[src/rtl/uart_pkg.sv]
// Shared types and helpers for the UART receive front end.
package uart_pkg;

  typedef enum logic [2:0] {
    StIdle,
    StStart,
    StData,
    StParity,
    StStop,
    StBreak
  } rx_state_e;

  localparam logic [1:0] CfgBits5 = 2'b00;
  localparam logic [1:0] CfgBits6 = 2'b01;
  localparam logic [1:0] CfgBits7 = 2'b10;
  localparam logic [1:0] CfgBits8 = 2'b11;

  function automatic logic [3:0] bits_from_cfg(input logic [1:0] cfg);
    case (cfg)
      CfgBits5: return 4'd5;
      CfgBits6: return 4'd6;
      CfgBits7: return 4'd7;
      default:  return 4'd8;
    endcase
  endfunction

  // Unused data bits must be zero so they do not disturb the reduction.
  function automatic logic parity_error(input logic [7:0] data, input logic par_bit,
                                        input logic odd);
    return (^data) ^ par_bit ^ odd;
  endfunction

endpackage

[src/rtl/uart_rx_sync.sv]
// Two-flop synchroniser for the asynchronous serial line plus falling-edge detect.
module uart_rx_sync (
  input  logic pclk,
  input  logic preset,
  input  logic uart_rx,
  output logic rx_sync,
  output logic rx_fall
);

  logic s1_q, s2_q, prev_q;

  // Idle-high reset values keep a reset release from looking like a start edge.
  always_ff @(posedge pclk) begin
    if (preset) begin
      s1_q   <= 1'b1;
      s2_q   <= 1'b1;
      prev_q <= 1'b1;
    end else begin
      s1_q   <= uart_rx;
      s2_q   <= s1_q;
      prev_q <= s2_q;
    end
  end

  assign rx_sync = s2_q;
  assign rx_fall = ~s2_q & prev_q;

endmodule

[src/rtl/uart_rx_frontend.sv]
// UART receive front end: start detect, majority-voted bit sampling, one-entry holding register.
module uart_rx_frontend
  import uart_pkg::*;
#(
  parameter int unsigned BAUD_DIV = 16,
  parameter int unsigned CNT_W    = 16
) (
  input  logic       pclk,
  input  logic       preset,
  input  logic       rx_en,
  input  logic [1:0] cfg_bits,
  input  logic       cfg_par_en,
  input  logic       cfg_par_odd,
  input  logic       uart_rx,
  output logic [7:0] rx_data,
  output logic       rx_valid,
  input  logic       rx_ready,
  output logic       rx_frame_err,
  output logic       rx_par_err,
  output logic       rx_overrun,
  output logic       rx_break,
  output logic       rx_busy
);

  localparam logic [CNT_W-1:0] CntMax    = CNT_W'(BAUD_DIV - 1);
  localparam logic [CNT_W-1:0] SampleLo  = CNT_W'(BAUD_DIV / 2 - 1);
  localparam logic [CNT_W-1:0] SampleMid = CNT_W'(BAUD_DIV / 2);
  localparam logic [CNT_W-1:0] SampleHi  = CNT_W'(BAUD_DIV / 2 + 1);

  logic rx_sync, rx_fall;

  uart_rx_sync u_sync (
    .pclk    (pclk),
    .preset  (preset),
    .uart_rx (uart_rx),
    .rx_sync (rx_sync),
    .rx_fall (rx_fall)
  );

  rx_state_e        state_q, state_d;
  logic [CNT_W-1:0] cnt_q, cnt_d;
  logic [1:0]       votes_q, votes_d;
  logic [7:0]       shift_q, shift_d;
  logic [3:0]       bit_idx_q, bit_idx_d;
  logic             par_bit_q, par_bit_d;
  logic             par_err_q, par_err_d;
  logic [1:0]       cfg_bits_q, cfg_bits_d;
  logic             cfg_par_en_q, cfg_par_en_d;
  logic             cfg_par_odd_q, cfg_par_odd_d;
  logic [7:0]       data_q, data_d;
  logic             valid_q, valid_d;
  logic             ferr_q, ferr_d;
  logic             perr_q, perr_d;
  logic             overrun_q, overrun_d;
  logic             break_q, break_d;

  logic       bit_done;
  logic [1:0] vote_sum;
  logic       bit_val;
  logic [3:0] nbits;

  assign nbits    = bits_from_cfg(cfg_bits_q);
  assign bit_done = (cnt_q == SampleHi);
  assign vote_sum = votes_q + {1'b0, rx_sync};
  assign bit_val  = vote_sum[1];

  always_comb begin
    state_d       = state_q;
    cnt_d         = cnt_q;
    votes_d       = votes_q;
    shift_d       = shift_q;
    bit_idx_d     = bit_idx_q;
    par_bit_d     = par_bit_q;
    par_err_d     = par_err_q;
    cfg_bits_d    = cfg_bits_q;
    cfg_par_en_d  = cfg_par_en_q;
    cfg_par_odd_d = cfg_par_odd_q;
    data_d        = data_q;
    valid_d       = valid_q;
    ferr_d        = ferr_q;
    perr_d        = perr_q;
    overrun_d     = 1'b0;
    break_d       = 1'b0;

    if (valid_q && rx_ready) valid_d = 1'b0;

    if (state_q != StIdle && state_q != StBreak) begin
      cnt_d = (cnt_q == CntMax) ? '0 : cnt_q + CNT_W'(1);
      if (cnt_q == SampleLo) begin
        votes_d = {1'b0, rx_sync};
      end else if (cnt_q == SampleMid) begin
        votes_d = vote_sum;
      end
    end

    if (state_q != StIdle && !rx_en) begin
      state_d = StIdle;
    end else begin
      unique case (state_q)
        StIdle: begin
          if (rx_en && rx_fall) begin
            state_d       = StStart;
            cnt_d         = '0;
            shift_d       = '0;
            bit_idx_d     = '0;
            par_bit_d     = 1'b0;
            par_err_d     = 1'b0;
            cfg_bits_d    = cfg_bits;
            cfg_par_en_d  = cfg_par_en;
            cfg_par_odd_d = cfg_par_odd;
          end
        end
        StStart: begin
          if (bit_done) state_d = bit_val ? StIdle : StData;
        end
        StData: begin
          if (bit_done) begin
            shift_d = {bit_val, shift_q[7:1]};
            if (bit_idx_q == nbits - 4'd1) begin
              state_d = cfg_par_en_q ? StParity : StStop;
            end else begin
              bit_idx_d = bit_idx_q + 4'd1;
            end
          end
        end
        StParity: begin
          if (bit_done) begin
            par_bit_d = bit_val;
            par_err_d = parity_error(shift_q, bit_val, cfg_par_odd_q);
            state_d   = StStop;
          end
        end
        StStop: begin
          if (bit_done) begin
            state_d = StIdle;
            // Every sampled bit low: treat as a line break rather than a byte.
            if (!bit_val && shift_q == 8'h00 && !par_bit_q) begin
              break_d = 1'b1;
              state_d = StBreak;
            end else if (!valid_q || rx_ready) begin
              data_d  = shift_q >> (4'd8 - nbits);
              valid_d = 1'b1;
              ferr_d  = ~bit_val;
              perr_d  = par_err_q;
            end else begin
              overrun_d = 1'b1;
            end
          end
        end
        StBreak: begin
          if (rx_sync) state_d = StIdle;
        end
        default: state_d = StIdle;
      endcase
    end
  end

  always_ff @(posedge pclk) begin
    if (preset) begin
      state_q       <= StIdle;
      cnt_q         <= '0;
      votes_q       <= '0;
      shift_q       <= '0;
      bit_idx_q     <= '0;
      par_bit_q     <= 1'b0;
      par_err_q     <= 1'b0;
      cfg_bits_q    <= '0;
      cfg_par_en_q  <= 1'b0;
      cfg_par_odd_q <= 1'b0;
      data_q        <= '0;
      valid_q       <= 1'b0;
      ferr_q        <= 1'b0;
      perr_q        <= 1'b0;
      overrun_q     <= 1'b0;
      break_q       <= 1'b0;
    end else begin
      state_q       <= state_d;
      cnt_q         <= cnt_d;
      votes_q       <= votes_d;
      shift_q       <= shift_d;
      bit_idx_q     <= bit_idx_d;
      par_bit_q     <= par_bit_d;
      par_err_q     <= par_err_d;
      cfg_bits_q    <= cfg_bits_d;
      cfg_par_en_q  <= cfg_par_en_d;
      cfg_par_odd_q <= cfg_par_odd_d;
      data_q        <= data_d;
      valid_q       <= valid_d;
      ferr_q        <= ferr_d;
      perr_q        <= perr_d;
      overrun_q     <= overrun_d;
      break_q       <= break_d;
    end
  end

  assign rx_data      = data_q;
  assign rx_valid     = valid_q;
  assign rx_frame_err = ferr_q;
  assign rx_par_err   = perr_q;
  assign rx_overrun   = overrun_q;
  assign rx_break     = break_q;
  assign rx_busy      = (state_q != StIdle);

endmodule
[config.mk]
export PLATFORM = ihp-sg13g2
export DESIGN_NAME = uart_rx_frontend
export DESIGN_NICKNAME = d
export VERILOG_FILES = /design/src/rtl/uart_pkg.sv /design/src/rtl/uart_rx_sync.sv /design/src/rtl/uart_rx_frontend.sv
export SDC_FILE = /design/constraint.sdc
export NUM_CORES = 1
export LEC_CHECK = 0
export BUFFER_PORTS_ARGS = -buffer_cell sg13g2_buf_2
export CAP_MARGIN = 10
export CELL_PAD_IN_SITES_DETAIL_PLACEMENT = 0
export CELL_PAD_IN_SITES_GLOBAL_PLACEMENT = 1
export CORE_MARGIN = 35
export CORE_UTILIZATION = 30
export CTS_BUF_LIST = sg13g2_buf_8
export DETAILED_ROUTE_END_ITERATION = 10
export GPL_ROUTABILITY_DRIVEN = 0
export GPL_TIMING_DRIVEN = 0
export PLACE_DENSITY = 0.58
export SYNTH_ARGS = -nofsm -noshare
export SYNTH_HDL_FRONTEND = slang
export SYNTH_SLANG_ARGS = --single-unit
[constraint.sdc]
create_clock -name pclk -period 1.85 [get_ports pclk]
set_input_delay 0.185 -clock pclk [delete_from_list [all_inputs] [get_ports pclk]]
set_output_delay 0.185 -clock pclk [all_outputs]
set_load 0.1 [all_outputs]
### After elaboration in Yosys (flattened, before gate mapping)

Index checks and enable logic that the tools add are counted.

| operators by class | value |
|---|---|
| add/subtract/negate cells | 5 |
| $mul | 0 |
| divide/modulo/power cells | 0 |
| $lt $le $gt $ge | 0 |
| equal/unequal tests | 21 |
| shift operators | 1 |
| muxes and demuxes | 39 |
| bitwise gates (word level) | 9 |
| reduce and logical (&&, ||, !) cells | 29 |

Operators with widths:

| kind | count |
|---|---|
| 2-to-1 mux 16 bit | 5 |
| equality test 16 x 4 -> 1 bit, second input constant | 3 |
| 2-to-1 mux 3 bit | 9 |
| one-hot mux 3 bit (6 select lines) | 1 |
| adder 16 x 1 -> 16 bit, second input constant | 1 |
| equality test 16 x 3 -> 1 bit, second input constant | 1 |
| 2-to-1 mux 8 bit | 2 |
| one-hot mux 8 bit (2 select lines) | 1 |
| != test 2 bit, second input constant | 7 |
| 2-to-1 mux 4 bit | 3 |
| one-hot mux 4 bit (3 select lines) | 1 |
| 2-to-1 mux 1 bit | 11 |
| AND reduction 5 bit | 2 |
| zero test 8 bit | 1 |
| one-hot mux 4 bit (2 select lines) | 1 |
| AND reduction 4 bit | 2 |
| parity 8 bit | 1 |
| right shift 8 x 4 -> 8 bit | 1 |
| AND reduction 7 bit | 1 |
| equality test 3 x 2 -> 1 bit, second input constant | 2 |
| equality test 3 bit, second input constant | 2 |
| logical AND 1 bit | 6 |
| 2-to-1 mux 2 bit | 3 |
| NOT 1 bit | 6 |
| 24 further kinds | 31 |

| word-level totals | value |
|---|---|
| bits in registers | 55 |
| latch bits | 0 |
| RAM bits | 0 |
| ROM bits | 0 |
| bits of input ports | 9 |
| output and inout bits | 14 |
| word-level logic and storage cells | 123 |
| memories | 0 |

### Depth between registers and ports, before layout

Gate-level depths: netlist (run 1).

| logic depth | value |
|---|---|
| depth in word-level cells | 8 |
| mapped depth | 8 |
| depth with buffers taken out | 6 |

### Cells and area by module

A second synthesis (run 1) with hierarchy kept.

| unflattened totals | value |
|---|---|
| cells, all modules | 329 |
| area, all modules | 5502.7 µm² |

Modules (own cells, without submodules):

| module | instances | cells each | area each (µm²) | seq. area each (µm²) |
|---|---|---|---|---|
| uart_rx_frontend | 1 | 321 | 5312.1 | 2547.4 |
| uart_rx_sync | 1 | 8 | 190.5 | 147.0 |

### Worst setup path after synthesis (run 1)

OpenSTA, ideal clock, no wires.

| timing | value |
|---|---|
| path kind | flip-flop to flip-flop |
| start | register cnt_q[5] |
| end | register shift_q[5] |
| setup time | 0.116 ns |
| data arrival time | 1.156 ns |
| data required time | 1.734 ns |
| path slack | 0.578 ns |
| cell stages (with the launch flop) | 7 |
| buffers on the path | 0 |
| clock period less this slack | 1.272 ns |
| cell sequence | dfrbpq_1 > nor4_2 > nand3_1 > o21ai_1 > nand2_2 > mux2_1 > and2_1 |

| on the way | value |
|---|---|
| cells in the longest elaborated chain, start to end | 3 |

RTL lines:

| item | RTL line | source |
|---|---|---|
| start: declaration | uart_rx_frontend.sv:41 | `logic [CNT_W-1:0] cnt_q, cnt_d;` |
| start signal: assignment | uart_rx_frontend.sv:178 | `cnt_q <= cnt_d;` |
| equality test 16 x 4 -> 1 bit | uart_rx_frontend.sv:63 | `assign bit_done = (cnt_q == SampleHi);` |
| != test 2 bit (no line) | n/a |  |
| AND reduction 4 bit (no line) | n/a |  |
| end signal: assignment | uart_rx_frontend.sv:180 | `shift_q <= shift_d;` |
| end: declaration | uart_rx_frontend.sv:43 | `logic [7:0] shift_q, shift_d;` |

Every way passes these cells.
A chain may end at the register's enable or synchronous reset.

### Final worst setup path (run 1)

| timing | value |
|---|---|
| start | register state_q[0] |
| end | register data_q[7], in the netlist rx_data[7] |

| on the way | value |
|---|---|
| cells in the longest elaborated chain, start to end | 4 |
| elaborated cells on any way between the ends | 5 |
| classes of those cells | eq/ne (1); bitwise (1); reduce/logical (3) |

RTL lines:

| item | RTL line | source |
|---|---|---|
| start: declaration | uart_rx_frontend.sv:40 | `rx_state_e state_q, state_d;` |
| start signal: assignment | uart_rx_frontend.sv:160 | `state_q <= StIdle;` |
| start signal: assignment | uart_rx_frontend.sv:177 | `state_q <= state_d;` |
| nonzero test 3 bit | uart_rx_frontend.sv:96 | `if (state_q != StIdle && !rx_en) begin` |
| logical AND 1 bit | uart_rx_frontend.sv:96 |  |
| NOT 1 bit (no line) | n/a |  |
| AND reduction 5 bit (no line) * | n/a |  |
| end signal: assignment | uart_rx_frontend.sv:187 | `data_q <= data_d;` |
| end: declaration | uart_rx_frontend.sv:50 | `logic [7:0] data_q, data_d;` |

Mark *: on every way between the ends. The rest lies on a longest branch, timed or not.

==> results.toml, run 1 <==
[power_and_ir_drop]
peakVddDrop_v = 0.0297
power_leakage_nw = 735
powerDensity_mw_per_mm2 = 368

[layout]
area_growth_pct = 16.5
diodes = 0
design.final.nets = 443
fillers = 1204
drive_above_1_share_pct = 10.4

[logic_synthesis]
synth_cell_types = 35
syn-cell-area_mm2 = 0.00565
syn_inst = 332
ys_warn_count = 1
synthFlopType = "dfrbpq_1"
synth_area_leaders = "dfrbpq_1 (48%), nor2_1 (5.3%), mux2_1 (5.1%)"
yosysSeqAreaShare_pct = 47.7
netlist.top_cell.by_area = "dfrbpq_1"
ys_ff_latch = 55
syn_avg_cell_area_um2 = 17.0
synth_top_area_share_pct = 47.7

[clocking]
cts_tree = "built"
clock-sinks = 55
clk_pin_slew_ns = 0.03
clock_latency_ns = 0.18
h-tree-depth = 3
clock-root-buffer = "buf_8"
clockBufferDepth = 2
numCtsBuffers = 9
ctsHoldBuffers = 0

[drt]
wl_mm = 10.7
dr_wl_metal4_um = 185
vias = 2495
drtIter0Drc = 86
wl_metal3_mm = 5.17
ant_nets = 0
viasPerCell = 5.76
wl_metal2_mm = 5.29
drt-pass1-iter-count = 4
drc = 0
wl_per_cell_um = 24.6

[grt]
grt.total_usage_pct = 3.41
grt_pass1_wl_mm = 16.8
metal4_usage_pct = 0
grt_use_metal2_pct = 7.48
use_metal3_pct = 6.28
first_global_vias = 2649
grt_max_degree = 9
antenna_found_initial = 0
top_usage_layer = "Metal2"
grt-ovfl-total = 0

[timing]
tightest_slew_ns = 0.412
relSlewSlack_pct = 83.6
max_freq_mhz = 599
slew_viol_final = 0
skew_ns = 0.00441
hold_viol_final = 0
setup_viol = 0
rsz0062_at_grt = "false"
period_needed_ns = 1.67
fanout_violations = 0
fin_crit_sh_pct = 90.3
fin_worst_hold_slack_ns = 0.175
fin_tns_setup_ns = 0

[worst_setup_path]
r2r-start = "state_q[0]"
crit_path_start = "state_q[0]"
cp-end-kind = "flop"
cp_max_fo = 8
criticalPathCategory = "reg -> reg"
arrival_ns = 1.72
rrSetupSlack_ns = 0.18
startpoint_type = "flop"
required_ns = 1.90

[die]
design.core.area_mm2 = 0.0181
die_y_um = 207
num_rows = 35
ios = 23
nWellTaps = 0
start_util_pct = 31.2
die_w_um = 207
dieArea_mm2 = 0.0430

[job]
cap_viol_max_count = 0

[worst_hold_path]
holdCritPathClass = "in -> reg"
hold_start = "uart_rx"

[status]
outcome = "complete, no violations"

[placement]
dpl.hpwl_mm = 8.32
port_buffers = 21
## power breakdown
part	internal (mW)	switching [mW]
Sequential	1.62	0.00810
Clock	0.360	0.301
Combinational	0.0504	0.0860
Total	2.03	0.395
## sequential cells by signal, indices dropped and copies added, names as in the netlist, 2 cells and up
register / flops
cnt_q: 16
cfg_bits_q: 2
bit_idx_q: 4
rx_data: 8
shift_q: 8
votes_q: 2
state_q: 3
## critical path, stage by stage (launching register included)
cell and delay (ns):
dfrbpq_1 0.18, buf_8 0.08, buf_1 0.13, nor2_1 0.19, and2_1 0.16, and2_1 0.12, and4_1 0.16, buf_4 0.10
buf_1 0.16, nand4_1 0.16, a21oi_1 0.10
## layout by cell type (no fill, tap or decap), drive strengths merged
cell | synthesis | layout
nor3 | 10 | 10
xor2 | 15 | 15
or2 | 4 | 4
o21ai | 13 | 13
nor2b | 5 | 5
nand4 | 11 | 11
nand3b | 4 | 4
mux4 | 4 | 4
buf | 15 | 61
a21o | 1 | 1
and3 | 4 | 4
nand2b | 4 | 4
or3 | 1 | 1
tiehi | 1 | 55
inv | 9 | 10
mux2 | 16 | 16
and2 | 24 | 24
nand3 | 15 | 15
nor2 | 42 | 42
and4 | 2 | 2
or4 | 1 | 1
xnor2 | 14 | 14
a221oi | 3 | 3
dfrbpq | 55 | 55
nor4 | 7 | 7
a22oi | 2 | 2
nand2 | 28 | 28
a21oi | 22 | 22
## worst paths after layout
check,to,cells after the start
setup / recovery,rx_data[7],10
hold reg to reg,u_sync.rx_sync,1
setup reg to reg,rx_data[7],10
hold / removal,u_sync.s1_q,2
## cell type report
class	count	area, µm²	share of cell area (%)
multi-input combinational	252	2750	41.7
sequential	55	2690	40.9
tie	55	399	6.06
timing repair buffer	37	314	4.77
clock buffer	9	212	3.22
buffer	15	165	2.51
inverter	9	49.0	0.744
clock inverter	1	5.44	0.0826
## synth_stat cells (all sizes together), types with 2 or more instances
master,n
and2,24
nor2b,5
nand3b,4
a221oi,3
nor2,42
a22oi,2
or2,4
mux2,16
nor4,7
xor2,15
inv,9
mux4,4
buf,15
and3,4
nand2b,4
nor3,10
dfrbpq,55
nand2,28
nand3,15
nand4,11
o21ai,13
and4,2
a21oi,22
xnor2,14
## per-stage QoR
step	setup slack, ns	total power [mW]	cells	area [µm²]	util, %
after floorplan	0.578	1.74	386	6040	-
after global placement	0.214	1.77	407	6230	34.4
after detailed placement	0.0742	1.78	421	6340	35.0
after CTS	0.0607	2.46	431	6550	36.2
after global routing	0.0267	2.51	433	6590	36.4
final	0.180	2.42	433	6590	36.4
## routing by layer
metal   part of all wire, %  vias up
Metal1                    -     1339
Metal2                   50     1123
Metal3                   48       31
Metal4                  1.7        2
Metal5                 0.26        -
## what timing repair did
action                     in CTS  in global routing
setup buffers                   0                  2
setup endpoints to repair       0                  9
gates resized for setup         0                  1
## cell families (layout without fill, tap and decap cells)
group / count (synthesis) / count (layout) / synth area share [%]
other: 1 / 55 / 0.128
AOI/OAI and AO/OA: 41 / 41 / 7.00
buffers and inverters: 24 / 71 / 3.79
and+or+nand+nor: 162 / 162 / 26.1
DFF: 55 / 55 / 47.7
muxes: 20 / 20 / 7.83
xor gates and xnor gates: 29 / 29 / 7.45
Power figures use the tool's default switching activity.
==> inputs of run 2 (changes only) <==
- CORE_UTILIZATION: 30 -> 28
- PLACE_DENSITY: 0.58 -> 0.55
==> run 2 against run 1 <==
Sequential cell count unchanged. Highest routed layer is now Metal4. Largest cell class unchanged. Register-to-register slack got worse by 0.02 ns. Critical endpoint unchanged. Non-clock buffer count fell by 1. Clock power shrank 1%.
==> results.toml, run 2 (synthesis gave the netlist of run 1 again) <==
[drt]
viasPerCell = 5.63
wl_mm = 10.8
drc = 0
wl_per_cell_um = 25.1
drtIter0Drc = 60
ant_nets = 0
vias = 2434
drt-pass1-iter-count = 4

[die]
dieArea_mm2 = 0.0450
die_w_um = 212
die_y_um = 212
num_rows = 36
nWellTaps = 0
ios = 23
design.core.area_mm2 = 0.0193
start_util_pct = 29.3

[timing]
fin_worst_hold_slack_ns = 0.174
period_needed_ns = 1.69
rsz0062_at_grt = "false"
relSlewSlack_pct = 84.5
setup_viol = 0
fin_tns_setup_ns = 0
slew_viol_final = 0
fin_crit_sh_pct = 91.5
skew_ns = 0.00274
tightest_slew_ns = 0.389
fanout_violations = 0
max_freq_mhz = 591
hold_viol_final = 0

[grt]
first_global_vias = 2561
grt-ovfl-total = 0
antenna_found_initial = 0
grt_max_degree = 9
grt_pass1_wl_mm = 16.7
grt.total_usage_pct = 3.26

[power_and_ir_drop]
power_leakage_nw = 814
peakVddDrop_v = 0.0104
power_mw = 2.42
powerDensity_mw_per_mm2 = 368

[worst_setup_path]
crit_chain = "buf_8 > buf_1 > nor2_1 > and2_1 > and2_1 > and4_1 > buf_4 > buf_1 > nand4_1 > a21oi_1"
cpPeakStageDelay_ns = 0.21
cp_max_fo = 8
startpoint_type = "flop"
path_delay_family = "simple AND/OR/NAND/NOR gates"
cp_slowest_cell = "nor2_1"
criticalPathCategory = "reg -> reg"
arrival_ns = 1.74
required_ns = 1.90
cp_num_buf_inv = 4
cp-end-kind = "flop"

[clocking]
clockBufferDepth = 2
clk_pin_slew_ns = 0.03
clock_latency_ns = 0.17
clock-sinks = 55
cts_setup_buffers = 0
ctsHoldBuffers = 0
h-tree-depth = 3
cts_resized = 0
cts_tree = "built"
numCtsBuffers = 9
clock-root-buffer = "buf_8"

[layout]
seq_area_mm2 = 0.00269
area_growth_pct = 16.2
multi_input_area_mm2 = 0.00274
layout_common_cells = "dfrbpq_1 (55), tiehi (55), nor2_1 (41), nand2_1 (27), and2_1 (24)"
largest_reg_flops = 16
fin_area_mm2 = 0.00657
diodes = 0
design.final.nets = 442
fillers = 1279
regMostFlops = "cnt_q"
drive_above_1_share_pct = 10.2

[placement]
dpl.hpwl_mm = 8.46
place_area_mm2 = 0.00634
port_buffers = 21

[worst_hold_path]
holdCritPathClass = "in -> reg"

[status]
outcome = "complete, no violations"

[job]
cap_viol_max_count = 0
==> run 2: worst paths after layout <==
kind | from | endpoint | slack (ns) | depth (start not counted)
worst max-delay path | state_q[0] | rx_data[7] | 0.16 | 10
worst min-delay path | uart_rx | u_sync.s1_q | 0.17 | 2
worst max register to register | state_q[0] | rx_data[7] | 0.16 | 10
worst min register to register | u_sync.s1_q | u_sync.rx_sync | 0.29 | 1
==> run 2: where the power goes <==
group,switching [mW],total (mW),internal (mW)
Combinational,0.0877,0.138,0.0505
Sequential,0.00826,1.63,1.62
Clock,0.294,0.655,0.360
Total,0.390,2.42,2.03
==> run 2: final cells by class <==
| class | instances | area share, % |
|---|---|---|
| clock buffers | 9 | 3.23 |
| repair buffers | 36 | 4.67 |
| flip-flops and latches | 55 | 41.0 |
| plain buffers | 15 | 2.51 |
| tie cells | 55 | 6.08 |
| multi-input cells | 252 | 41.7 |
| inverters | 9 | 0.746 |
| clock inverters | 1 | 0.0829 |
==> run 2: stage by stage <==
stage          cells  util [%]  setup slack (ns)
6_report         432      34.1             0.157
5_1_grt          432      34.1          0.000417
4_1_cts          431      34.0             0.104
3_5_place_dp     421      32.9             0.116
3_3_place_gp     407      32.4             0.244
2_1_floorplan    386         -             0.578
==> run 2: layer usage <==
layer	vias to the layer above	wire (µm)	GRT usage, %
Metal5	-	0	0
Metal1	1340	-	-
Metal3	36	5350	6.01
Metal2	1058	5350	7.11
Metal4	0	138	0
==> inputs of run 3 (changes only) <==
- clock period: 1.85 -> 1.65 ns (I/O delays scaled with it)
==> run 3 against run 2 <==
Utilization up 0.41 points. Design area up 1.2%. Hold slack worse by 0.019 ns. Non-clock buffer count up 4. Largest power group unchanged. Clock-buffer cell count unchanged. Clock skew about the same.
==> results.toml, run 3 (synthesis gave the netlist of run 1 again) <==
[die]
ios = 23
nWellTaps = 0
num_rows = 36
start_util_pct = 29.3
die_w_um = 212
die_y_um = 212
design.core.area_mm2 = 0.0193
dieArea_mm2 = 0.0450

[timing]
fanout_violations = 0
hold_viol_final = 0
max_freq_mhz = 663
rsz0062_at_grt = "false"
fin_tns_setup_ns = 0
tightest_slew_ns = 0.264
period_needed_ns = 1.51
skew_ns = 0.00252
slew_viol_final = 0
relSlewSlack_pct = 89.5
fin_ws_ns = 0.142
fin_crit_sh_pct = 91.4
setup_viol = 0

[layout]
area_growth_pct = 17.6
regMostFlops = "cnt_q"
design.final.nets = 446
diodes = 0
drive_above_1_share_pct = 12.4
seq_area_mm2 = 0.00269
largest_reg_flops = 16
fillers = 1281
utilization_pct = 34.5
multi_input_area_mm2 = 0.00276
layout_common_cells = "dfrbpq_1 (55), tiehi (55), nor2_1 (40), buf_2 (27), nand2_1 (26)"

[worst_setup_path]
crit_path_start = "state_q[2]"
cp-end-kind = "flop"
criticalPathCategory = "reg -> reg"
cp_max_fo = 8
arrival_ns = 1.56
crit_chain = "buf_1 > buf_1 > and2_1 > and2_1 > and4_1 > buf_4 > buf_2 > nand4_1 > a21oi_1"
cp_slowest_cell = "dfrbpq_1"
r2r-start = "state_q[2]"
required_ns = 1.70
cpPeakStageDelay_ns = 0.22
startpoint_type = "flop"

[clocking]
clk_pin_slew_ns = 0.03
cts_tree = "built"
clock_latency_ns = 0.17
numCtsBuffers = 9
ctsHoldBuffers = 0
clockBufferDepth = 2
clock-sinks = 55
clock-root-buffer = "buf_8"
h-tree-depth = 3

[drt]
drt-pass1-iter-count = 4
viasPerCell = 5.58
wl_metal2_mm = 5.43
wl_metal3_mm = 5.40
drtIter0Drc = 77
ant_nets = 0
wl_per_cell_um = 25.2
wl_mm = 11.0
drc = 0
dr_wl_metal4_um = 151
vias = 2431

[worst_hold_path]
hold_start = "uart_rx"
holdCritPathClass = "in -> reg"

[status]
outcome = "complete, no violations"

[grt]
antenna_found_initial = 0
grt.total_usage_pct = 3.28
grt_pass1_wl_mm = 16.8
grt_max_degree = 9
first_global_vias = 2570
grt-ovfl-total = 0

[power_and_ir_drop]
power_leakage_nw = 809
powerDensity_mw_per_mm2 = 408
peakVddDrop_v = 0.0117

[placement]
dpl.hpwl_mm = 8.46
pre_cts_slack_ns = -0.0839
port_buffers = 21

[job]
cap_viol_max_count = 0
-- run 3: changes by cell type in the layout (fill, tap and decap cells not counted), sizes merged --
cell,before,now
buf,60,64
-- run 3: cell type report --
type / count / area share, %
Tie cell: 55 / 6.00
Timing Repair Buffer: 40 / 5.40
Multi-Input combinational cell: 252 / 41.5
Clock buffer: 9 / 3.19
Inverter: 9 / 0.737
Buffer: 15 / 2.51
Sequential cell: 55 / 40.5
Clock inverter: 1 / 0.0819
-- run 3: worst paths after layout --
kind | endpoint | slack (ns) | cells after the start
worst max-delay path | rx_data[7] | 0.14 | 9
worst min-delay path | u_sync.s1_q | 0.15 | 2
worst max register to register | rx_data[7] | 0.14 | 9
worst min register to register | u_sync.rx_sync | 0.29 | 1
-- run 3: stage by stage --
| step | std cells | power [mW] | cell area, µm² | hold slack (ns) |
|---|---|---|---|---|
| detailed placement | 421 | 2.00 | 6340 | 0.282 |
| floorplan | 386 | 1.95 | 6040 | 0.266 |
| global placement | 407 | 1.99 | 6230 | 0.278 |
| CTS | 433 | 2.76 | 6600 | 0.136 |
| global route | 436 | 2.82 | 6650 | 0.130 |
| finish | 436 | 2.71 | 6650 | 0.154 |
-- run 3: critical path, delay by kind of cell, from the launching register on --
family / cells / cell delay (ns)
compound gates: 1 / 0.10
buf+inv: 4 / 0.51
flops: 1 / 0.22
simple gates: 4 / 0.57
-- run 3: layer usage --
metal | up-vias | global-route usage, % | part of all wire, %
Metal5 | - | 0 | 0
Metal4 | 0 | 0 | 1.4
Metal3 | 32 | 6.04 | 49
Metal2 | 1050 | 7.15 | 49
Metal1 | 1349 | - | -
-- run 3: where the power goes --
part | switching, mW | internal, mW
registers | 0.00915 | 1.81
logic | 0.0982 | 0.0583
clock network | 0.329 | 0.404
total | 0.436 | 2.28
-- run 3: repair_timing --
action	in CTS	in global routing
setup endpoints to repair	23	23
pin swaps	1	2
gates resized for setup	4	5
setup buffers	2	3
